==> config.mk <==
export PLATFORM = ihp-sg13g2
export DESIGN_NAME = verify_stream_flat
export DESIGN_NICKNAME = d
export VERILOG_FILES = /design/src/rtl/verify_stream_pkg.sv /design/src/rtl/verify_stream_if.sv /design/src/rtl/verify_step.sv /design/src/rtl/verify_stream.sv /design/src/flat_wrapper.sv
export SDC_FILE = /design/constraint.sdc
export NUM_CORES = 1
export LEC_CHECK = 0
export ABC_CLOCK_PERIOD_IN_PS = 3500
export CAP_MARGIN = 20
export CORE_UTILIZATION = 55
export DETAILED_ROUTE_END_ITERATION = 8
export DONT_BUFFER_PORTS = 1
export MAX_ROUTING_LAYER = Metal4
export PLACE_DENSITY_LB_ADDON = 0.15
export SLEW_MARGIN = 20
export SYNTH_ARGS = -nofsm -noshare
export SYNTH_HDL_FRONTEND = slang
export SYNTH_HIERARCHICAL = 1
export SYNTH_SLANG_ARGS = --single-unit
==> constraint.sdc <==
create_clock -name clk -period 3.5 [get_ports clk]
set_input_delay 0.7 -clock clk [delete_from_list [all_inputs] [get_ports clk]]
set_output_delay 0.7 -clock clk [all_outputs]
set_load 0.01 [all_outputs]
==> src/rtl/verify_stream_pkg.sv <==
// Shared types and cipher/hash helpers for the streaming verify path.
// Helpers work on a wide word and take the live width and rotate amount
// as arguments, so one package serves every W up to MAX_W.
package verify_stream_pkg;

    typedef enum logic {
        ACC = 1'b0,
        RES = 1'b1
    } state_t;

    localparam int unsigned MAX_W = 64;

    typedef logic [MAX_W-1:0] word_t;

    // Low w bits set.
    function automatic word_t width_mask(input int unsigned w);
        if (w >= MAX_W) return '1;
        return (word_t'(1) << w) - word_t'(1);
    endfunction

    // Rotate left over the low w bits.
    function automatic word_t rotl(input word_t x, input int unsigned amt, input int unsigned w);
        word_t       mask;
        word_t       v;
        int unsigned a;
        mask = width_mask(w);
        v    = x & mask;
        a    = amt % w;
        if (a == 0) return v;
        return ((v << a) | (v >> (w - a))) & mask;
    endfunction

    // Rotate right over the low w bits.
    function automatic word_t rotr(input word_t x, input int unsigned amt, input int unsigned w);
        return rotl(x, w - (amt % w), w);
    endfunction

    function automatic word_t enc_byte(input word_t p, input word_t k,
                                       input int unsigned rot, input int unsigned w);
        return rotl(p ^ k, rot, w);
    endfunction

    function automatic word_t dec_byte(input word_t c, input word_t k,
                                       input int unsigned rot, input int unsigned w);
        return rotr(c, rot, w) ^ (k & width_mask(w));
    endfunction

    function automatic word_t hash_step(input word_t h, input word_t c, input int unsigned w);
        return rotl(h, 1, w) ^ (c & width_mask(w));
    endfunction

endpackage

==> src/rtl/verify_stream_if.sv <==
// Beat input and result record bundle for verify_stream.
interface verify_stream_if #(
    parameter int unsigned W       = 8,
    parameter int unsigned MAX_LEN = 16
);
    localparam int unsigned CW = $clog2(MAX_LEN + 1);
    localparam int unsigned IW = $clog2(MAX_LEN);

    logic [W-1:0]  key;
    logic          in_valid;
    logic          in_ready;
    logic [W-1:0]  in_cipher;
    logic [W-1:0]  in_plain;
    logic          in_last;
    logic [W-1:0]  ref_hash;
    logic          res_valid;
    logic          res_ready;
    logic          res_pass;
    logic          res_dec_err;
    logic          res_hash_err;
    logic          res_len_err;
    logic [CW-1:0] res_bad_cnt;
    logic [IW-1:0] res_first_bad;
    logic [CW-1:0] res_len;
    logic [W-1:0]  res_hash;

    // Producer of beats and consumer of results.
    modport master (
        output key, in_valid, in_cipher, in_plain, in_last, ref_hash, res_ready,
        input  in_ready, res_valid, res_pass, res_dec_err, res_hash_err, res_len_err,
               res_bad_cnt, res_first_bad, res_len, res_hash
    );

    // The verifier itself.
    modport slave (
        input  key, in_valid, in_cipher, in_plain, in_last, ref_hash, res_ready,
        output in_ready, res_valid, res_pass, res_dec_err, res_hash_err, res_len_err,
               res_bad_cnt, res_first_bad, res_len, res_hash
    );

endinterface

==> src/rtl/verify_step.sv <==
// One beat of verification: decrypt-and-compare plus one hash fold.
module verify_step
    import verify_stream_pkg::*;
#(
    parameter int unsigned W   = 8,
    parameter int unsigned ROT = 3
) (
    input  logic [W-1:0] cipher,
    input  logic [W-1:0] plain,
    input  logic [W-1:0] key,
    input  logic [W-1:0] hash_in,
    output logic         dec_ok,
    output logic [W-1:0] hash_out
);

    logic [W-1:0] dec;

    assign dec      = W'(dec_byte(word_t'(cipher), word_t'(key), ROT, W));
    assign dec_ok   = (dec == plain);
    assign hash_out = W'(hash_step(word_t'(hash_in), word_t'(cipher), W));

endmodule

==> src/rtl/verify_stream.sv <==
// Streaming frame verifier: accumulates per-beat checks and a keyed hash
// over a frame, then holds one result record until it is consumed.
module verify_stream
    import verify_stream_pkg::*;
#(
    parameter int unsigned W       = 8,
    parameter int unsigned MAX_LEN = 16,
    parameter int unsigned ROT     = 3
) (
    input logic           clk,
    input logic           rst,
    verify_stream_if.slave bus
);

    localparam int unsigned     CW      = $clog2(MAX_LEN + 1);
    localparam int unsigned     IW      = $clog2(MAX_LEN);
    localparam logic [CW-1:0]   LEN_MAX = CW'(MAX_LEN);

    state_t state, state_nxt;

    logic          accept;
    logic          res_done;
    logic          first_beat;
    logic          in_range;
    logic          dec_ok;
    logic          mismatch;
    logic [W-1:0]  beat_key;
    logic [W-1:0]  hash_in;
    logic [W-1:0]  hash_out;

    // Running accumulators for the frame in progress.
    logic [W-1:0]  key_q;
    logic [W-1:0]  hash_q;
    logic [CW-1:0] len_q;
    logic [CW-1:0] bad_q;
    logic [IW-1:0] first_bad_q;
    logic          dec_err_q;
    logic          len_err_q;

    logic [CW-1:0] len_nxt;
    logic [CW-1:0] bad_nxt;
    logic [IW-1:0] first_bad_nxt;
    logic          dec_err_nxt;
    logic          len_err_nxt;
    logic          hash_err_nxt;

    // Held result record.
    logic          r_pass;
    logic          r_dec_err;
    logic          r_hash_err;
    logic          r_len_err;
    logic [CW-1:0] r_bad_cnt;
    logic [IW-1:0] r_first_bad;
    logic [CW-1:0] r_len;
    logic [W-1:0]  r_hash;

    // State register.
    // NOTE: sequential state uses non-blocking assignments so every register
    // samples pre-edge values, independent of process ordering.
    always_ff @(posedge clk) begin
        if (rst) state <= ACC;
        else     state <= state_nxt;
    end

    // Next-state and handshake outputs.
    // NOTE: every output gets a default before the case so no path leaves a
    // signal unassigned, which would infer a latch.
    always_comb begin
        state_nxt    = state;
        bus.in_ready  = 1'b0;
        bus.res_valid = 1'b0;
        case (state)
            ACC: begin
                bus.in_ready = 1'b1;
                if (bus.in_valid && bus.in_last) state_nxt = RES;
            end
            RES: begin
                bus.res_valid = 1'b1;
                if (bus.res_ready) state_nxt = ACC;
            end
            default: state_nxt = ACC;
        endcase
    end

    assign accept   = (state == ACC) && bus.in_valid;
    assign res_done = (state == RES) && bus.res_ready;

    // Length never returns to zero inside a frame (it saturates), so a zero
    // length marks the first beat; that beat takes the key straight off the port.
    assign first_beat = (len_q == '0);
    assign beat_key   = first_beat ? bus.key : key_q;
    assign hash_in    = first_beat ? bus.key : hash_q;

    verify_step #(
        .W   (W),
        .ROT (ROT)
    ) u_step (
        .cipher   (bus.in_cipher),
        .plain    (bus.in_plain),
        .key      (beat_key),
        .hash_in  (hash_in),
        .dec_ok   (dec_ok),
        .hash_out (hash_out)
    );

    assign mismatch      = !dec_ok;
    assign in_range      = (len_q < LEN_MAX);
    assign len_nxt       = in_range ? len_q + CW'(1) : len_q;
    assign len_err_nxt   = len_err_q || !in_range;
    assign bad_nxt       = (mismatch && (bad_q != LEN_MAX)) ? bad_q + CW'(1) : bad_q;
    assign dec_err_nxt   = dec_err_q || mismatch;
    // Only the first mismatch, and only if it still has a representable index.
    assign first_bad_nxt = (mismatch && !dec_err_q && in_range) ? IW'(len_q) : first_bad_q;
    assign hash_err_nxt  = (hash_out != bus.ref_hash);

    // Accumulate accepted beats; the last beat hands off to the result record.
    always_ff @(posedge clk) begin
        if (rst || (accept && bus.in_last)) begin
            key_q       <= '0;
            hash_q      <= '0;
            len_q       <= '0;
            bad_q       <= '0;
            first_bad_q <= '0;
            dec_err_q   <= 1'b0;
            len_err_q   <= 1'b0;
        end else if (accept) begin
            key_q       <= beat_key;
            hash_q      <= hash_out;
            len_q       <= len_nxt;
            bad_q       <= bad_nxt;
            first_bad_q <= first_bad_nxt;
            dec_err_q   <= dec_err_nxt;
            len_err_q   <= len_err_nxt;
        end
    end

    // Capture the record on the last beat, hold it, clear it on consumption.
    always_ff @(posedge clk) begin
        if (rst || res_done) begin
            r_pass      <= 1'b0;
            r_dec_err   <= 1'b0;
            r_hash_err  <= 1'b0;
            r_len_err   <= 1'b0;
            r_bad_cnt   <= '0;
            r_first_bad <= '0;
            r_len       <= '0;
            r_hash      <= '0;
        end else if (accept && bus.in_last) begin
            r_pass      <= !dec_err_nxt && !hash_err_nxt && !len_err_nxt;
            r_dec_err   <= dec_err_nxt;
            r_hash_err  <= hash_err_nxt;
            r_len_err   <= len_err_nxt;
            r_bad_cnt   <= bad_nxt;
            r_first_bad <= first_bad_nxt;
            r_len       <= len_nxt;
            r_hash      <= hash_out;
        end
    end

    assign bus.res_pass      = r_pass;
    assign bus.res_dec_err   = r_dec_err;
    assign bus.res_hash_err  = r_hash_err;
    assign bus.res_len_err   = r_len_err;
    assign bus.res_bad_cnt   = r_bad_cnt;
    assign bus.res_first_bad = r_first_bad;
    assign bus.res_len       = r_len;
    assign bus.res_hash      = r_hash;

endmodule
==> src/flat_wrapper.sv <==
// flat-port wrapper written by rule: the top's interface ports become plain ports
module verify_stream_flat import verify_stream_pkg::*;
#(
    parameter int unsigned W       = 8,
    parameter int unsigned MAX_LEN = 16,
    parameter int unsigned ROT     = 3
)
  (clk, rst, bus_key, bus_in_valid, bus_in_cipher, bus_in_plain, bus_in_last, bus_ref_hash, bus_res_ready, bus_in_ready, bus_res_valid, bus_res_pass, bus_res_dec_err, bus_res_hash_err, bus_res_len_err, bus_res_bad_cnt, bus_res_first_bad, bus_res_len, bus_res_hash);
  verify_stream_if #(.W(W), .MAX_LEN(MAX_LEN)) bus_i ();
  input logic clk;
  input logic rst;
  input wire logic [$bits(bus_i.key)-1:0] bus_key;
  input wire logic [$bits(bus_i.in_valid)-1:0] bus_in_valid;
  input wire logic [$bits(bus_i.in_cipher)-1:0] bus_in_cipher;
  input wire logic [$bits(bus_i.in_plain)-1:0] bus_in_plain;
  input wire logic [$bits(bus_i.in_last)-1:0] bus_in_last;
  input wire logic [$bits(bus_i.ref_hash)-1:0] bus_ref_hash;
  input wire logic [$bits(bus_i.res_ready)-1:0] bus_res_ready;
  output wire logic [$bits(bus_i.in_ready)-1:0] bus_in_ready;
  output wire logic [$bits(bus_i.res_valid)-1:0] bus_res_valid;
  output wire logic [$bits(bus_i.res_pass)-1:0] bus_res_pass;
  output wire logic [$bits(bus_i.res_dec_err)-1:0] bus_res_dec_err;
  output wire logic [$bits(bus_i.res_hash_err)-1:0] bus_res_hash_err;
  output wire logic [$bits(bus_i.res_len_err)-1:0] bus_res_len_err;
  output wire logic [$bits(bus_i.res_bad_cnt)-1:0] bus_res_bad_cnt;
  output wire logic [$bits(bus_i.res_first_bad)-1:0] bus_res_first_bad;
  output wire logic [$bits(bus_i.res_len)-1:0] bus_res_len;
  output wire logic [$bits(bus_i.res_hash)-1:0] bus_res_hash;
  assign bus_i.key = bus_key;
  assign bus_i.in_valid = bus_in_valid;
  assign bus_i.in_cipher = bus_in_cipher;
  assign bus_i.in_plain = bus_in_plain;
  assign bus_i.in_last = bus_in_last;
  assign bus_i.ref_hash = bus_ref_hash;
  assign bus_i.res_ready = bus_res_ready;
  assign bus_in_ready = bus_i.in_ready;
  assign bus_res_valid = bus_i.res_valid;
  assign bus_res_pass = bus_i.res_pass;
  assign bus_res_dec_err = bus_i.res_dec_err;
  assign bus_res_hash_err = bus_i.res_hash_err;
  assign bus_res_len_err = bus_i.res_len_err;
  assign bus_res_bad_cnt = bus_i.res_bad_cnt;
  assign bus_res_first_bad = bus_i.res_first_bad;
  assign bus_res_len = bus_i.res_len;
  assign bus_res_hash = bus_i.res_hash;
  verify_stream #(.W(W), .MAX_LEN(MAX_LEN), .ROT(ROT)) u_core (.clk(clk), .rst(rst), .bus(bus_i));
endmodule
==> run summary, run 1 <==
The run finished, with violations left. The checks that failed: fanout limit. The final sum of negative setup slack came out at 0 ps. Power spread over the standard cell area amounts to 252.9 mW/mm². The worst slew margin relative to its limit is 85.73%. The worst hold path passes through 2 cells. The clock-pin transition on the worst setup and hold timing paths is 30 ps. The final-report hold violation count is 0. The part of the power in combinational logic came out at 9.3%. The global-route wire length before repair came out at 16810 µm. The kind of capture point of the worst setup path is a flop. The launching point of the worst reg2reg path is u_core/len_q[2]$_SDFFE_PP0P_. The synthesized flop and latch total came out at 59. The endpoint identified for the worst register-to-register timing path is u_core/bus.res_first_bad[0]$_SDFFE_PP0P_.

The number of max-fanout violations in the final report came out at 1. The total of cells resized after clock tree synthesis came out at 0. The number of cells on the worst reg-to-reg path came out at 14. The pre-CTS setup slack came out at 1051 ps. The total congestion overflow came out at 0. The synthesized design spends more area on one cell type than any other, namely sg13g2_dfrbpq_1.

Wires add up to 10650 µm. In the post-route analysis, the smallest setup slack over all paths is 1133 ps. The setup fix buffers added after clock tree synthesis came out at 0. Global routing used 11.05% of the available tracks. The final clock period utilization by the worst path came out at 67.64%. The number of max-slew violations in the final report is 0.

The quantity of I/O buffers inserted on ports came out at 0. The number of standard cells after synthesis is 364. The portion of synthesized cell area occupied by the leading cell type is 49.52%. The final net count is 480.

The fraction of final layout cells sized beyond drive strength 1 came out at 4.484%. For this configuration, the core starts out at a cell density of 57.82%. The netlist area before placement came out at 0.005837 mm².

The via count came out at 2572. The later-pin clock latency in the skew report is 330 ps. The number of buffers created by CTS is 17. The maximum number of pins on one net before global-route repair came out at 17. TritonCTS built the clock tree. IR analysis of the VDD net gives a maximum drop of 3.501 mV. The number of maximum-capacitance violations is 0.

The smallest clock period supported by the final layout is computed as 2367 ps. Data arrives at the worst endpoint at 2560 ps. The register-to-register path setup slack came out at 1130 ps.

The share of the yosys chip area belonging to registers came out at 49.52%. Setup repair after global routing left no endpoint under its margin. The DRC violations left came out at 0.

The cell row count came out at 26. The average size of a mapped cell came out at 16.04 µm². The longest clock path from root to sink contains 2 buffers.

The net switching component of the power is 0.0003104 W. The internal power summed over all cells is 0.001367 W. The end of the worst hold path is u_core/len_err_q$_SDFFE_PP0P_. The total clock sinks came out at 59.

The portion of total power attributed to sequential cells is 58.3%. The share of total power dissipated in the clock network is 32.3%. The count of inserted tapcells came out at 0.

The buffer type at the clock tree root is sg13g2_buf_4. The top cell types in the final layout, fill and taps aside, are sg13g2_dfrbpq_1, sg13g2_tiehi, sg13g2_a21oi_1, sg13g2_nand2_1, sg13g2_nor2_1. Once detail routing completed, the nets flagged for antenna violations numbered 0. The maximum fanout count along the critical path came out at 8.

The upper clock frequency limit came out at 422.4 MHz. STA classifies the critical path startpoint as a flop. At the worst endpoint, the required time is 3700 ps. After clock tree synthesis, the flow added hold-fix buffers numbering 0.

The number of warnings reported in the yosys synthesis log came out at 5. The critical path is of the reg -> reg type. The type of the tightest min-delay check is reg -> reg.

The die covers 0.01905 mm². Pin placement for this block handled 65 I/O pins. Sorting the synthesized cells by area gives the leading types as sg13g2_dfrbpq_1, sg13g2_a21oi_1, sg13g2_xor2_1. The half-perimeter wire length after detailed placement is 8467 µm. The first-iteration detailed-routing DRC count came out at 154. The initial antenna violation count is 0. The number of setup violations in the final report is 0.

The area growth from synthesis to layout is 13.65%. The final clock skew came out at 4.959 ps. The routed via count divided by cell count is 5.767. The die is 138.0 µm tall. The switching power share of the total came out at 18.50%. The deepest level of the CTS H-tree is 4. The leakage power is 245.0 nW. At the pin with the least slew margin, the transition time is 357.8 ps.

The count of unique library cells instantiated by Yosys came out at 29. For this run, the detailed router's first-pass iteration total came to 4. The mean routed wirelength per cell came out at 23.87 µm. The start point of the worst min-delay path is u_core/len_err_q$_SDFFE_PP0P_. The number of global-route vias before repair is 2618.

The repair_antennas step left the layout with diodes totalling 0. At the end of routability-driven placement, the weighted congestion stood at 0.6142. The die is 138.0 µm wide. The placeable core region is 0.01010 mm².
## critical path: stages (launching register included)
cell	delay, ps
sg13g2_dfrbpq_1	260
sg13g2_or4_1	230
sg13g2_buf_1	160
sg13g2_nor3_1	160
sg13g2_a21oi_1	80
sg13g2_inv_1	50
sg13g2_xor2_1	130
sg13g2_xnor2_1	120
sg13g2_nand4_1	160
sg13g2_nor2_1	320
sg13g2_nor3_2	110
sg13g2_buf_1	170
sg13g2_mux2_1	170
sg13g2_nor2_1	40
sg13g2_nor3_1	90
## worst max-delay path by stage
stage | start | endpoint | slack (ps) | cells after the start
after floorplan | bus_key[1] | u_core/bus.res_bad_cnt[2]$_SDFFE_PP0P_ | 1440 | 13
after global placement | bus_key[5] | u_core/bus.res_first_bad[1]$_SDFFE_PP0P_ | 1080 | 13
after detailed placement | bus_key[5] | u_core/bus.res_first_bad[2]$_SDFFE_PP0P_ | 1050 | 13
after CTS | u_core/len_q[2]$_SDFFE_PP0P_ | u_core/bus.res_first_bad[0]$_SDFFE_PP0P_ | 1080 | 14
after global routing | u_core/len_q[2]$_SDFFE_PP0P_ | u_core/bus.res_first_bad[0]$_SDFFE_PP0P_ | 860 | 14
final | u_core/len_q[2]$_SDFFE_PP0P_ | u_core/bus.res_first_bad[0]$_SDFFE_PP0P_ | 1130 | 14
## metal layers
metal / vias up / track usage, % / wire [µm]
Metal5: - / - / 0
Metal4: 0 / 0 / 152
Metal1: 1357 / - / -
Metal2: 1176 / 19.87 / 5689
Metal3: 39 / 12.72 / 4804
## state kept, by name, summed over array words and instances (netlist names)
signal / count
u_core/bus.res_bad_cnt: 5
u_core/bad_q: 5
u_core/bus.res_first_bad: 4
u_core/first_bad_q: 4
u_core/state: 1
u_core/bus.res_hash_err: 1
u_core/len_err_q: 1
u_core/bus.res_pass: 1
u_core/bus.res_len_err: 1
u_core/bus.res_dec_err: 1
u_core/bus.res_hash: 8
u_core/bus.res_len: 5
u_core/len_q: 5
u_core/hash_q: 8
u_core/key_q: 8
u_core/dec_err_q: 1
## cells by family after synthesis
logic type	count (synthesis)	share of synthesized area, %
other cells	1	0.1243
mux	4	1.243
xor+xnor	46	11.44
flops	59	49.52
compound gates	76	12.56
simple gates	134	19.30
buf+inv	44	5.813
## final cells by class
| type | count | area (µm²) |
|---|---|---|
| Fill cell | 516 | 3462 |
| Sequential cell | 59 | 2890 |
| Multi-Input combinational cell | 260 | 2600 |
| Tie cell | 59 | 428.2 |
| Clock buffer | 17 | 391.9 |
| Timing Repair Buffer | 25 | 181.4 |
| Inverter | 21 | 114.3 |
| Clock inverter | 5 | 27.22 |
## power groups by stage
| stage | registers, W | logic, W | clock network [W] |
|---|---|---|---|
| after floorplan | 0.000981 | 0.000129 | 0 |
| after global placement | 0.000988 | 0.000150 | 0 |
| after detailed placement | 0.000989 | 0.000154 | 0 |
| after CTS | 0.000980 | 0.000155 | 0.000550 |
| after global routing | 0.000982 | 0.000176 | 0.000583 |
| final | 0.000979 | 0.000157 | 0.000542 |
## metrics by stage
| step | hold slack, ps | instance area [µm²] | util (%) | cells | total power [W] |
|---|---|---|---|---|---|
| after global routing | 317.2 | 6633 | 65.71 | 446 | 0.001741 |
| after detailed placement | 293.6 | 6214 | 61.56 | 424 | 0.001142 |
| after global placement | 285.8 | 6214 | 61.56 | 424 | 0.001138 |
| after floorplan | 273.2 | 6258 | - | 422 | 0.001110 |
| after CTS | 302.1 | 6633 | 65.71 | 446 | 0.001685 |
| final | 302.6 | 6633 | 65.71 | 446 | 0.001678 |
## Yosys cell counts (all sizes together)
master and instances:
a21o 9, a21oi 51, and2 1, and4 1, buf 23, dfrbpq 59, inv 21, mux2 4
nand2 42, nand2b 4, nand3 7, nand3b 3, nand4 5, nor2 34, nor2b 6, nor3 24
nor4 4, o21ai 16, or2 1, or3 1, or4 1, tiehi 1, xnor2 16, xor2 30
No activity file was read; power rests on OpenSTA's default activity.
==> run 2: changes to the inputs <==
- ABC_CLOCK_PERIOD_IN_PS: 3500 -> 1900
- clock period: 3.5 -> 1.9 ns (I/O delays scaled with it)
==> run 2 against run 1 <==
The flow finishes with violations (fanout limit, setup timing). Via count is 3.2% higher. Non-clock buffer count is 29 higher. Global-route usage is 0.17 points higher. Clock-buffer cell count stayed put. Worst hold slack worse by 200 ps. Utilization is 4.4 points higher. First-iteration DRC count is 26% higher. Total power is 87% higher. Clock skew hardly changed. Cell count is 6.5% higher. Clock power is 84% higher. Critical path type unchanged.
==> run summary, run 2 (synthesis results as in run 1) <==
The number of max-slew violations in the final report came to 0 (unchanged). The number of max-fanout violations in the final report came out at 1 (unchanged). The cell row count is 26 (unchanged).

The count of pins on the block boundary is 65 (unchanged). The type of the tightest min-delay check is in -> reg (was reg -> reg). The number of buffers on the longest clock path is 2 (unchanged). The relative contribution of the clock network to total power was 31.8% (was 32.3%).

Counting stages on the worst path, the most repeated cell is sg13g2_xnor2_1. The number of setup violations in the final report came out at 2 (was 0). The upper clock frequency limit is 522.7 MHz (was 422.4 MHz). The transition at the pin with the smallest max-transition slack came out at 378.4 ps (was 357.8 ps). The switching power share of the total is 18.82% (was 18.50%). The required time of the critical path is 2110 ps (was 3700 ps). The final sum of negative setup slack was -19.40 ps (was 0 ps). The placer congestion estimate came out at 0.6017 (was 0.6142). The final clock period utilization by the worst path was 100.7% (was 67.64%). The number of maximum-capacitance violations is 0 (unchanged).

The later-pin clock latency in the skew report came out at 330 ps (about the same). The portion of total power attributed to sequential cells is 57.3% (was 58.3%). The final routed wirelength across all metal layers is 10710 µm (was 10650 µm). Violated checks: fanout limit, setup timing (was fanout limit). The DRC violations left came to 0 (unchanged).

The quantity of I/O buffers inserted on ports is 0 (unchanged). The maximum fanout count along the critical path is 8 (unchanged). The area growth from synthesis to layout is 21.23% (was 13.65%).

The peak ir drop on the vdd network is 4.759 mV (was 3.501 mV). The mean routed wirelength per cell is 22.55 µm (was 23.87 µm). The y dimension of the die came out at 138.0 µm (unchanged). The total clock sinks was 59 (unchanged). The routed via count divided by cell count is 5.587 (was 5.767). The count of placed standard cells including taps is 442 (was 424). The number of global-route vias before repair came out at 2732 (was 2618). The total die area is 0.01905 mm² (unchanged). The first-iteration detailed-routing DRC count came to 194 (was 154). The count of TritonRoute iterations in the first routing pass came out at 5 (was 4).

The pre-CTS setup slack came out at -96.78 ps (was 1051 ps). The die extent in x came out at 138.0 µm (unchanged). The leakage power is 227.6 nW (was 245.0 nW). The global-route wire length before repair came out at 17240 µm (was 16810 µm). Top library cells by usage in the layout, fill and taps aside: sg13g2_dfrbpq_1, sg13g2_tiehi, sg13g2_buf_1, sg13g2_a21oi_1, sg13g2_nand2_1 (was sg13g2_dfrbpq_1, sg13g2_tiehi, sg13g2_a21oi_1, sg13g2_nand2_1, sg13g2_nor2_1). The worst slew margin relative to its limit was 84.91% (was 85.73%).

The critical setup path kind is reg -> reg (unchanged). The clock tree from TritonCTS is built (unchanged). The kind of capture point of the worst setup path is a flop (unchanged). The final clock skew came out at 4.805 ps (was 4.959 ps).

The global router's overall resource usage is 11.22% (was 11.05%). The initial antenna violation count came to 0 (unchanged). The half-perimeter wire length after detailed placement is 8488 µm (was 8467 µm). The worst-case setup margin in the final layout came to -13.04 ps (was 1133 ps).

The clock-pin transition on the worst setup and hold timing paths came out at 30 ps (about the same). Result of the run: complete, but fails checks (unchanged). The initial core utilization came out at 57.82% (unchanged). The count of inserted antenna diode cells was 0 (unchanged).

The total congestion overflow is 0 (unchanged). The deepest level of the CTS H-tree came to 4 (unchanged). The via count came to 2654 (was 2572). The count of antenna-violating nets left after detailed routing is 0 (unchanged).

The total power per unit cell area is 444.2 mW/mm² (was 252.9 mW/mm²). The count of inserted tapcells is 0 (unchanged). The part of the power in combinational logic is 10.9% (was 9.3%). The placeable core region was 0.01010 mm² (unchanged). RSZ-0062 raised after global routing: true (was false). The number of fill cells in the layout came out at 478 (was 516). The worst hold slack after final layout came out at 101.7 ps (was 302.6 ps).

The delay contributed by the slowest stage of the critical path is 250 ps (was 320 ps). The maximum number of pins on one net before global-route repair came out at 17 (unchanged). The buffer type at the clock tree root is sg13g2_buf_4 (unchanged). The element type at the critical path start is a flop (unchanged). The hold buffer count at cts came out at 0 (unchanged).

The final instance count without filler cells came out at 475 (was 446). The arrival time reported for the critical path endpoint is 2130 ps (was 2560 ps). The net switching component of the power was 0.0005914 W (was 0.0003104 W). The fraction of final layout cells sized beyond drive strength 1 is 12.42% (was 4.484%). The number of buffers created by CTS was 17 (unchanged).

The final net count came out at 509 (was 480). The minimum period implied by the final worst setup slack is 1913 ps (was 2367 ps). The internal power summed over all cells is 0.002551 W (was 0.001367 W). The cell at the slowest stage of the critical path is sg13g2_nand3b_1 (was sg13g2_nor2_1).

Cell chain of the critical path: or4_1, or2_2, buf_8, a21oi_2, inv_2, xor2_1, xnor2_1, nand4_1, nor2_2, nand3b_1, nor4_1, xnor2_1, nor2_1 (was or4_1, buf_1, nor3_1, a21oi_1, inv_1, xor2_1, xnor2_1, nand4_1, nor2_1, nor3_2, buf_1, mux2_1, nor2_1, nor3_1). The final-report hold violation count is 0 (unchanged).
## run 2: area by class of cell
| class | count | area (µm²) | share of cell area, % |
|---|---|---|---|
| repair buffers | 54 | 437.3 | 6.179 |
| inverters | 21 | 117.9 | 1.667 |
| flip-flops and latches | 59 | 2890 | 40.85 |
| tie cells | 59 | 428.2 | 6.051 |
| clock inverters | 5 | 27.22 | 0.3846 |
| multi-input cells | 260 | 2783 | 39.33 |
| clock buffers | 17 | 391.9 | 5.538 |
## run 2: worst paths after layout
check                                              startpoint                       endpoint  slack [ps]  cells after the start
worst max register to register   u_core/len_q[0]$_SDFFE_PP0P_   u_core/bad_q[4]$_SDFFE_PP0P_         -10                     13
worst max-delay path             u_core/len_q[0]$_SDFFE_PP0P_   u_core/bad_q[4]$_SDFFE_PP0P_         -10                     13
worst min-delay path                                      rst        u_core/state$_SDFF_PP0_         100                      1
worst min register to register  u_core/hash_q[7]$_SDFFE_PP0P_  u_core/hash_q[7]$_SDFFE_PP0P_         300                      2
## run 2: metal layers
metal	global-route usage (%)	wire length [µm]	vias to the layer above
Metal5	-	0	-
Metal4	0	314	0
Metal3	12.39	4715	54
Metal2	20.87	5681	1183
Metal1	-	-	1417
## run 2: power by group through the flow
| stage | sequential [W] | combinational [W] | clock (W) |
|---|---|---|---|
| after floorplan | 0.00181 | 0.000239 | 0 |
| after global placement | 0.00182 | 0.000294 | 0 |
| after detailed placement | 0.00182 | 0.000301 | 0 |
| after CTS | 0.00180 | 0.000309 | 0.00102 |
| after global routing | 0.00181 | 0.000386 | 0.00108 |
| final | 0.00180 | 0.000344 | 0.000999 |
## run 2: worst max-delay path: cells and delay by family, from the launching register on
family | cells | cell delay, ps
AO/OA/AOI/OAI | 1 | 90
XOR/XNOR | 3 | 330
buffers and inverters | 2 | 150
AND/OR/NAND/NOR | 7 | 1040
flip-flops | 1 | 170
## run 2: metrics by stage
step	total power, W	util [%]	area [µm²]
2_1_floorplan	0.002046	-	6263
3_3_place_gp	0.002109	62.90	6350
3_5_place_dp	0.002118	62.90	6350
4_1_cts	0.003129	67.79	6844
5_1_grt	0.003267	70.09	7076
6_report	0.003143	70.09	7076
## run 2: repair_timing
item / in CTS / in global routing
gates resized for setup: 11 / 27
pin swaps: 2 / 16
setup buffers: 1 / 10
endpoints found under the setup margin: 16 / 19
